--- src/rtl/seg_scan8.sv ---
// Multiplexed 8-digit 7-segment scanner: snapshots a 32-bit nibble word once per
// frame, steps one digit per prescaler tick, and hex-decodes with optional blanking.
module seg_scan8 #(
  parameter int unsigned DIV    = 50000,
  parameter bit          SEG_AL = 1'b1,
  parameter bit          AN_AL  = 1'b1
) (
  input  logic        clk,
  input  logic        clr,
  input  logic [31:0] data,
  input  logic [3:0]  valid_cnt,
  input  logic        blank_en,
  output logic [6:0]  seg,
  output logic        dp,
  output logic [7:0]  an,
  output logic [2:0]  digit_idx,
  output logic        frame
);

  localparam logic [19:0] CNT_MAX = 20'(DIV - 1);
  localparam logic [6:0]  SEG_OFF = SEG_AL ? 7'h7F : 7'h00;
  localparam logic [7:0]  AN_OFF  = AN_AL ? 8'hFF : 8'h00;
  localparam logic        DP_OFF  = SEG_AL;

  // Active-high glyph, bit order {g,f,e,d,c,b,a}.
  function automatic logic [6:0] hex7(input logic [3:0] nib);
    logic [6:0] g;
    case (nib)
      4'h0: g = 7'h3F;
      4'h1: g = 7'h06;
      4'h2: g = 7'h5B;
      4'h3: g = 7'h4F;
      4'h4: g = 7'h66;
      4'h5: g = 7'h6D;
      4'h6: g = 7'h7D;
      4'h7: g = 7'h07;
      4'h8: g = 7'h7F;
      4'h9: g = 7'h6F;
      4'hA: g = 7'h77;
      4'hB: g = 7'h7C;
      4'hC: g = 7'h39;
      4'hD: g = 7'h5E;
      4'hE: g = 7'h79;
      default: g = 7'h71;
    endcase
    return g;
  endfunction

  function automatic logic [3:0] sat_cnt(input logic [3:0] v);
    return (v > 4'd8) ? 4'd8 : v;
  endfunction

  logic [19:0] cnt_q, cnt_d;
  logic [2:0]  idx_q, idx_d;
  logic [31:0] shadow_q, shadow_d;
  logic [3:0]  shcnt_q, shcnt_d;
  logic        frame_q, frame_d;
  logic [6:0]  seg_q, seg_d;
  logic        dp_q, dp_d;
  logic [7:0]  an_q, an_d;

  logic        tick;
  logic        wrap;
  logic        blank;
  logic [3:0]  nib;
  logic [6:0]  seg_on;
  logic [7:0]  an_on;
  logic        dp_on;

  always_comb begin
    tick     = (cnt_q == CNT_MAX);
    wrap     = tick && (idx_q == 3'd7);
    cnt_d    = tick ? 20'd0 : cnt_q + 20'd1;
    idx_d    = tick ? idx_q + 3'd1 : idx_q;
    shadow_d = wrap ? data : shadow_q;
    shcnt_d  = wrap ? sat_cnt(valid_cnt) : shcnt_q;
    frame_d  = wrap;

    // Decode from the next-state shadow so the wrap edge shows freshly captured data.
    nib    = shadow_d[{idx_d, 2'b00} +: 4];
    blank  = blank_en && ({1'b0, idx_d} >= shcnt_d);
    seg_on = blank ? 7'h00 : hex7(nib);
    an_on  = 8'd1 << idx_d;
    dp_on  = (idx_d == 3'd0) && (shcnt_d == 4'd8);

    seg_d = seg_q;
    an_d  = an_q;
    dp_d  = dp_q;
    if (tick) begin
      seg_d = SEG_AL ? ~seg_on : seg_on;
      an_d  = AN_AL ? ~an_on : an_on;
      dp_d  = dp_on ^ SEG_AL;
    end
  end

  always_ff @(posedge clk or negedge clr) begin
    if (!clr) begin
      cnt_q    <= 20'd0;
      idx_q    <= 3'd7;
      shadow_q <= 32'd0;
      shcnt_q  <= 4'd0;
      frame_q  <= 1'b0;
      seg_q    <= SEG_OFF;
      an_q     <= AN_OFF;
      dp_q     <= DP_OFF;
    end else begin
      cnt_q    <= cnt_d;
      idx_q    <= idx_d;
      shadow_q <= shadow_d;
      shcnt_q  <= shcnt_d;
      frame_q  <= frame_d;
      seg_q    <= seg_d;
      an_q     <= an_d;
      dp_q     <= dp_d;
    end
  end

  assign seg       = seg_q;
  assign dp        = dp_q;
  assign an        = an_q;
  assign digit_idx = idx_q;
  assign frame     = frame_q;

endmodule

--- config.mk ---
export PLATFORM = asap7
export DESIGN_NAME = seg_scan8
export DESIGN_NICKNAME = d
export VERILOG_FILES = /design/src/rtl/seg_scan8.sv
export SDC_FILE = /design/constraint.sdc
export NUM_CORES = 1
export LEC_CHECK = 0
export ABC_AREA = 1
export BUFFER_PORTS_ARGS = -buffer_cell BUFx2_ASAP7_75t_R
export CAP_MARGIN = 25
export CORE_MARGIN = 1.2
export CORE_UTILIZATION = 30
export CORNER = BC
export DETAILED_ROUTE_END_ITERATION = 10
export PLACE_DENSITY_LB_ADDON = 0.08
export SYNTH_ARGS = -nofsm -noshare
export SYNTH_HDL_FRONTEND = slang
export SYNTH_SLANG_ARGS = --single-unit
--- constraint.sdc ---
# times in ps, capacitances in fF
create_clock -name clk -period 320 [get_ports clk]
set_input_delay 16 -clock clk [delete_from_list [all_inputs] [get_ports clk]]
set_output_delay 16 -clock clk [all_outputs]
set_load 1 [all_outputs]
# Word-level counts from Yosys, hierarchy flattened
# Memories as Yosys holds them, arrays and structs flattened.
# Cells that the tools add are included.
op_classes:
  n_addsub: 2
  magnitude_cmp: 2
  muxes: 6
  n_shift: 2
  n_reduce_logical: 4
  eq_ne: 3
  n_bitwise: 3
op_table:
  columns: ["cell", "n"]
  rows:
  - ["32-bit two-way mux", 1]
  - ["32-bit by 6-bit indexed part select with 4-bit output", 1]
  - ["20-bit by 1-bit adder with 20-bit output, second input constant", 1]
  - ["20-bit by 16-bit equality test with 1-bit output, second input constant", 1]
  - ["20-bit two-way mux", 1]
  - ["4-bit two-way mux", 2]
  - ["8-bit inverter", 1]
  - ["1-bit by 3-bit left shift with 8-bit output, first input constant", 1]
  - ["7-bit two-way mux", 1]
  - ["7-bit inverter", 1]
  - ["4-bit equality test, second input constant", 1]
  - ["3-bit by 4-bit greater-or-equal comparator with 1-bit output", 1]
  - ["4-bit > comparator, second input constant", 1]
  - ["3-bit by 1-bit adder with 3-bit output, second input constant", 1]
  - ["3-bit equality test, second input constant", 1]
  - ["1-bit logical AND", 3]
  - ["3-bit zero test", 1]
  - ["3-bit two-way mux", 1]
  - ["1-bit inverter", 1]
totals:
  memories: 1
  output_inout_bits: 20
  rom_bits: 112
  input_bits: 39
  wordCells: 31
  regBits: 76
mem_list:
  columns: ["memory", "words", "word_bits", "rd", "rd_ports_with_merged_regs", "write_ports", "line", "rtl"]
  rows:
  - ["(name not given)", 16, 7, 1, 0, 0, "28", "case (nib)"]

# Logic depth before layout (Yosys ltp)
# Gate-level depths: netlist of run 1.
depth:
  word_depth: 7
  depth_mapped: 18
  mapped_depth_nobuf: 17

# Least setup slack after synthesis of run 1
# OpenSTA, ideal clock, no wires.
synth_timing:
  path_kind: "register to register"
  from: "reg cnt_q[4]"
  to: "reg seg_q[0] (netlist: seg[0])"
  required_ps: 305.0
  n_path_buf: 2
  period_less_slack_ps: 298.7
  setup_slack_ps: 21.3
  setup_time_ps: 15.0
  path_stages_with_launch: 18
  arrival_ps: 283.7
  cell_sequence: "DFFASRHQNx1 -> NAND2x1 -> NOR2x1 -> NAND2x1 -> NOR3x2 -> BUFx6f -> NAND2x2 -> NAND2x2 -> NAND2x2 -> BUFx6f -> OAI21x1 -> AOI21x1 -> NOR2x2 -> NOR2x2 -> AOI21x1 -> NAND2x1 -> NAND2x1 -> AOI21x1"
synth_between:
  elab_chain_cells: 7
  word_cells_on_any_way: 11
  classes_between: "1 x order compare; 1 x eq/ne; 1 x shift; 4 x mux; 1 x bitwise; 2 x reduce/logical; 1 x memory"
synth_rtl:
  columns: ["element", "line", "rtl"]
  rows:
  - ["start, declared", "53", "logic [19:0] cnt_q, cnt_d;"]
  - ["start signal, assigned", "107", "cnt_q <= cnt_d;"]
  - ["20-bit by 16-bit equality test with 1-bit output *", "71", "tick = (cnt_q == CNT_MAX);"]
  - ["1-bit logical AND", "72", "wrap = tick && (idx_q == 3'd7);"]
  - ["32-bit two-way mux or 4-bit two-way mux (tied branches)", "75, 76", null]
  - ["32-bit by 6-bit indexed part select with 4-bit output or 3-bit by 4-bit greater-or-equal comparator with 1-bit output (tied branches)", "80, 81", null]
  - ["memory read 16 x 7 bit or 1-bit logical AND (tied branches)", null, null]
  - ["7-bit two-way mux", "82", "seg_on = blank ? 7'h00 : hex7(nib);"]
  - ["7-bit inverter", "90", "seg_d = SEG_AL ? ~seg_on : seg_on;"]
  - ["end signal, assigned", "112", "seg_q <= seg_d;"]
  - ["end, declared", "58", "logic [6:0] seg_q, seg_d;"]
# Mark *: on every way between the ends. The rest lies on a longest branch, timed or not.
# A chain may end at the register's enable or synchronous reset.

# Worst setup path in the final report of run 1
layout_timing:
  from: "reg cnt_q[14]"
  to: "reg seg_q[0] (netlist: seg[0])"
# The elaborated chain is that of the path after synthesis.

==> results of run 1 <==
## synth_stat cells
cell / count / area, um^2
AND2x4: 1 / 0.146
XOR2x2: 10 / 1.60
MAJx2: 1 / 0.131
NOR3x2: 2 / 0.583
OA22x2: 2 / 0.292
INVx4: 1 / 0.0875
NOR2x1: 45 / 3.94
XNOR2x2: 2 / 0.321
INVx3: 3 / 0.219
BUFx12f: 1 / 0.262
TIEHIx1: 1 / 0.0437
AND2x2: 12 / 1.05
NAND3x2: 1 / 0.292
OAI21x1: 65 / 7.58
AND4x1: 1 / 0.102
BUFx4f: 1 / 0.117
INVx1: 98 / 4.29
BUFx3: 8 / 0.700
BUFx2: 12 / 0.875
BUFx6f: 6 / 0.875
AOI22x1: 7 / 1.02
NAND2x1: 95 / 8.31
DFFASRHQNx1: 76 / 28.8
OR2x2: 1 / 0.0875
AO21x1: 28 / 2.45
NOR2x2: 12 / 1.75
AND3x1: 13 / 1.14
NOR3x1: 9 / 1.44
INVx2: 5 / 0.292
NAND3x1: 9 / 1.44
OA211x2: 1 / 0.117
AOI21x1: 72 / 8.40
NAND2x2: 15 / 2.19
OA21x2: 6 / 0.612
## area by class of cell
type | instances | share of cell area [%]
tap | 120 | 3.36
timing repair buffer | 190 | 15.5
multi-input combinational | 410 | 43.9
sequential | 76 | 27.7
clock buffer | 13 | 1.57
clock inverter | 2 | 0.182
inverter | 107 | 4.69
tie | 76 | 3.19
## power groups by stage
stage               Clock (mW)  Combinational [mW]  Sequential [mW]
finish                   0.269              0.0562            0.261
global route             0.285              0.0599            0.261
CTS                      0.274              0.0549            0.261
detailed placement           0              0.0361            0.270
global placement             0              0.0360            0.270
floorplan                    0              0.0121            0.269
## per-stage QoR
step | power, mW | setup WS (ps) | util (%)
2_1_floorplan | 0.282 | 21.3 | -
3_3_place_gp | 0.306 | 6.12 | 35.4
5_1_grt | 0.606 | -3.55 | 39.2
4_1_cts | 0.590 | 0.653 | 38.1
3_5_place_dp | 0.306 | 3.20 | 35.4
6_report | 0.586 | 9.81 | 39.2
## critical path: stages (launching register included)
cell         delay (ps)
DFFASRHQNx1          52
NOR2x2               17
INVx2                10
NOR2x2                9
NAND2x2              11
NOR3x2               22
BUFx12f              23
NAND2x2              15
NAND2x2               9
NAND2x2              12
INVx4                14
AOI21x1              17
NOR2x2               18
NOR2x2               14
AOI21x1              11
NAND2x1              11
NAND2x1               9
AOI21x1               9
## what timing repair did
action / 4_1_cts / 5_1_grt
setup buffers: 1 / 12
setup endpoints to repair: 2 / 7
pin swaps: 1 / 15
cloned: 0 / 2
hold endpoints to repair: 37 / 3
resized for setup: 0 / 27
hold buffers: 72 / 2
## how the worst min path moves through the flow
stage | endpoint | slack [ps] | depth (start not counted)
2_1_floorplan | an[0]$_DFFE_PN1P_ | -10 | 0
3_3_place_gp | dp$_DFFE_PN1P_ | 28 | 2
3_5_place_dp | dp$_DFFE_PN1P_ | 28 | 2
4_1_cts | shcnt_q[2]$_DFF_PN0_ | 0.07 | 5
5_1_grt | shadow_q[19]$_DFF_PN0_ | 2 | 5
6_report | shadow_q[15]$_DFF_PN0_ | 5 | 5
## metal layers
metal	GRT usage, %	wire [um]	vias to the layer above
M7	0	0	-
M6	0	0	0
M5	1.59	46	0
M4	1.60	104	41
M3	12.7	922	209
M2	16.4	866	3399
M1	-	-	2377
## registers in the layout, summed over array words and instances (netlist names)
name,cells
an,8
cnt_q,20
digit_idx,3
dp,1
frame,1
seg,7
shadow_q,32
shcnt_q,4
## kinds of logic after synthesis
family,after synthesis,share of synthesized area (%)
simple gates,216,27.5
compound gates,181,25.1
buf+inv,135,9.46
flops,76,35.3
xor+xnor,12,2.36
fa+ha+maj,1,0.161
other cells,1,0.0536
==> results.sh, run 1 <==
export IMPL_synth_seq_cells=76
export IMPL_netlist_area_um2=81.6
export IMPL_p_int_uw=418
export IMPL_pwr_share_seq_pct=44.6
export IMPL_ys_seq_area_share_pct=35.3
export IMPL_area_growth_pct=27.7
export IMPL_nets=909
export IMPL_stdcell_count=994
export IMPL_synth_warnings=1
export IMPL_gp_congestion=0.545
export IMPL_reg2reg_depth=17
export IMPL_htree_levels=3
export IMPL_clkPwrFrac_pct=45.8
export IMPL_path_max_fanout=23
export IMPL_layout_drive_gt1_share_pct=33.4
export IMPL_peakVddDrop_mv=1.89
export IMPL_status="finished, final reports clean"
export IMPL_relSlewSlack_pct=43.4
export IMPL_avgSynthCellArea_um2=0.131
export IMPL_rsz0062_at_grt="yes"
export IMPL_report_final_slew_viol_count=0
export IMPL_worstPathRequired_ps=355
export IMPL_r2r_slack_ps=10
export IMPL_firstDrtPassIters=3
export IMPL_comb_power_share_pct=9.6
export IMPL_rows=60
export IMPL_drc=0
export IMPL_postSynthCellCount=622
export IMPL_fin_crit_ps=310
export IMPL_core_um2=266
export IMPL_fillers=1320
export IMPL_dieArea_um2=357
export IMPL_path_class="reg2reg"
export IMPL_layout_commonest_cell="BUFx2"
export IMPL_pin_count=59
export IMPL_r2r_start="cnt_q[14]$_DFF_PN0_"
export IMPL_whs_ps=4.76
export IMPL_grt_pass1_wl_um=3020
export IMPL_wire_per_inst_um=1.95
export IMPL_drtIter0Drc=72
export IMPL_endpoint="seg[0]$_DFFE_PN1P_"
export IMPL_grt_max_degree=43
export IMPL_numPortBuffers=58
export IMPL_vias=6026
export IMPL_worstSetupEndpointType="register"
export IMPL_grt_overflow_total=0
export IMPL_viasPerCell=6.06
export IMPL_hpwl_um=1410
export IMPL_drt_antenna_violating_nets=0
export IMPL_register_area_um2=28.8
export IMPL_synth_cell_type_count=34
export IMPL_grt_pass1_vias=5738
export IMPL_grt_usage_pct=6.61
export IMPL_arrival_ps=345
export IMPL_layout_common_cells="BUFx2, INVx1, NAND2x1"
export IMPL_finalInstanceArea_um2=104
export IMPL_clk_pin_slew_ps=20
export IMPL_start_util_pct=30.7
export IMPL_power_density_nw_per_um2=5630
export IMPL_worst_pin_slew_ps=181
export IMPL_critPathLaunchType="register"
export IMPL_clock_sinks=76
export IMPL_finalSetupViolations=0
export IMPL_routed_wl_um=1940
export IMPL_cts_root_buffer="BUFx4"
export IMPL_fp_dieH_um=18.9
export IMPL_min_delay_path_class="in2reg"
export IMPL_min_from="data[15]"
export IMPL_crit_start="cnt_q[14]$_DFF_PN0_"
export IMPL_antenna_cells=0
export IMPL_power_switching_uw=168
export IMPL_maxCapViolations=0
export IMPL_period_share_pct=96.9
export IMPL_multi_input_comb_area_um2=45.7
export IMPL_final_hold_violation_count=0
export IMPL_insertion_delay_ps=50
export IMPL_power_leakage_nw=66.8
export IMPL_die_w_um=18.9
export IMPL_fin_skew_ps=4.03
export IMPL_ctsLongestPathBuffers=2
export IMPL_max_freq_mhz=3220
export IMPL_placed_cell_area_um2=94.3
export IMPL_tritoncts="built"
export IMPL_cts_buffers=9
export IMPL_r2r_end="seg[0]$_DFFE_PN1P_"
export IMPL_switching_share_pct=28.7
export IMPL_placed_cells=890
export IMPL_tns_ps=0
(Power assumes the default switching activity.)
==> run 2: changes to the inputs <==
- CORE_MARGIN: 1.2 -> unset
- SETUP_SLACK_MARGIN: unset -> 15.0
==> results.sh, run 2 (synthesis gave the netlist of run 1 again) <==
export IMPL_core_um2=266
export IMPL_wire_per_inst_um=1.96
export IMPL_die_w_um=18.5
export IMPL_path_max_fanout=6
export IMPL_power_leakage_nw=67.4
export IMPL_status="finished, violations left"
export IMPL_clk_pin_slew_ps=19
export IMPL_cts_buffers=9
export IMPL_drtIter0Drc=85
export IMPL_fillers=1419
export IMPL_firstDrtPassIters=2
export IMPL_worstSetupEndpointType="register"
export IMPL_period_share_pct=96.5
export IMPL_layout_common_cells="BUFx2, INVx1, NAND2x1"
export IMPL_cts_root_buffer="BUFx4"
export IMPL_start_util_pct=30.7
export IMPL_maxCapViolations=0
export IMPL_viasPerCell=6.11
export IMPL_dp_slack_ps=1.19
export IMPL_reg2reg_depth=15
export IMPL_antenna_cells=0
export IMPL_drt_antenna_violating_nets=0
export IMPL_violations="negative hold slack"
export IMPL_layout_commonest_cell="BUFx2"
export IMPL_gr_usage_m3_pct=13.8
export IMPL_tritoncts="built"
export IMPL_drc=0
export IMPL_top_register="shadow_q"
export IMPL_ctsLongestPathBuffers=2
export IMPL_rsz0062_at_grt="yes"
export IMPL_top_usage_layer="M2"
export IMPL_finalSetupViolations=0
export IMPL_layout_drive_gt1_share_pct=34.0
export IMPL_fin_crit_ps=309
export IMPL_pin_count=59
export IMPL_htree_levels=3
export IMPL_fin_skew_ps=4.35
export IMPL_path_class="reg2reg"
export IMPL_grt_overflow_total=0
export IMPL_area_growth_pct=28.7
export IMPL_grt_util_m2_pct=17.9
export IMPL_numPortBuffers=58
export IMPL_dieArea_um2=342
export IMPL_finalInstanceArea_um2=105
export IMPL_report_final_slew_viol_count=0
export IMPL_grt_use_m4_pct=1.61
export IMPL_grt_usage_pct=7.13
export IMPL_placed_cell_area_um2=93.6
export IMPL_clock_sinks=76
export IMPL_final_hold_violation_count=1
export IMPL_gp_congestion=0.548
export IMPL_power_density_nw_per_um2=5620
export IMPL_grt_max_degree=31
export IMPL_grt_pass1_wl_um=3070
export IMPL_largest_reg_flops=32
export IMPL_whs_ps=-0.142
export IMPL_vias=6123
export IMPL_routed_wl_um=1970
export IMPL_fp_dieH_um=18.5
export IMPL_worst_pin_slew_ps=147
export IMPL_rows=60
export IMPL_grt_pass1_vias=5839
export IMPL_arrival_ps=343
export IMPL_peakVddDrop_mv=1.72
export IMPL_setup_ws_ps=11.3
export IMPL_min_delay_path_class="in2async"
export IMPL_insertion_delay_ps=50
export IMPL_max_freq_mhz=3240
export IMPL_nets=916
export IMPL_critPathLaunchType="register"
export IMPL_worstPathRequired_ps=354
export IMPL_relSlewSlack_pct=53.9
export IMPL_hpwl_um=1380
-- run 2: path summary, 6_finish.rpt --
path | start | end | slack [ps]
max in group asynchronous | clr | shadow_q[0]$_DFF_PN0_ | 239
setup / recovery | cnt_q[4]$_DFF_PN0_ | seg[1]$_DFFE_PN1P_ | 11
setup reg to reg | cnt_q[4]$_DFF_PN0_ | seg[1]$_DFFE_PN1P_ | 11
hold / removal | clr | shadow_q[21]$_DFF_PN0_ | -0.1
hold reg to reg | an[2]$_DFFE_PN1P_ | an[2]$_DFFE_PN1P_ | 39
min in group clk | valid_cnt[2] | shcnt_q[2]$_DFF_PN0_ | 2
-- run 2: critical path, stage by stage (launching register included) --
cell	delay [ps]
DFFASRHQNx1	47
BUFx3	18
AND2x2	18
NAND3x1	11
NOR2x1	18
NAND2x2	12
XOR2x2	37
BUFx6f	21
OAI21x1	10
AOI21x1	10
OAI21x1	12
NAND2x2	22
NOR2x2	19
OAI21x1	13
OAI21x1	10
AOI21x1	9
-- run 2: routing by layer --
layer,part of all wire (%),up-vias,wire length (um)
M1,-,2393,-
M2,45,3487,888
M3,48,203,936
M4,5.0,40,98
M5,2.2,0,43
M6,0,0,0
M7,0,-,0
-- run 2: timing repair --
action	in CTS	in global routing
setup endpoints to repair	7	8
resized for setup	17	17
pin swaps	18	27
hold buffers	73	0
endpoints found under the hold margin	45	0
cloned	3	1
setup buffers	14	12
-- run 2: per-stage QoR --
stage          hold WS, ps  util [%]  cells  TNS (ps)  total power [mW]
6_report            -0.142      39.5   1002         0             0.590
5_1_grt              0.481      39.5   1002     -9.98             0.608
4_1_cts              0.300      38.7    989         0             0.596
3_5_place_dp          27.8      35.2    883         0             0.306
3_3_place_gp          28.1      35.2    883         0             0.306
2_1_floorplan        -9.79         -    697         0             0.282
-- run 2: power breakdown --
part	internal (mW)	switching [mW]
combinational	0.0252	0.0312
sequential	0.261	0.000177
clock	0.138	0.135
-- run 2: final cells by class --
cell class / count / area, um^2 / area share, %
flip-flops and latches: 76 / 28.8 / 27.4
multi-input cells: 410 / 45.7 / 43.5
tie cells: 76 / 3.32 / 3.17
inverters: 107 / 4.93 / 4.70
repair buffers: 197 / 16.8 / 16.0
clock buffers: 14 / 1.75 / 1.67
well taps: 120 / 3.50 / 3.33
clock inverters: 2 / 0.175 / 0.167
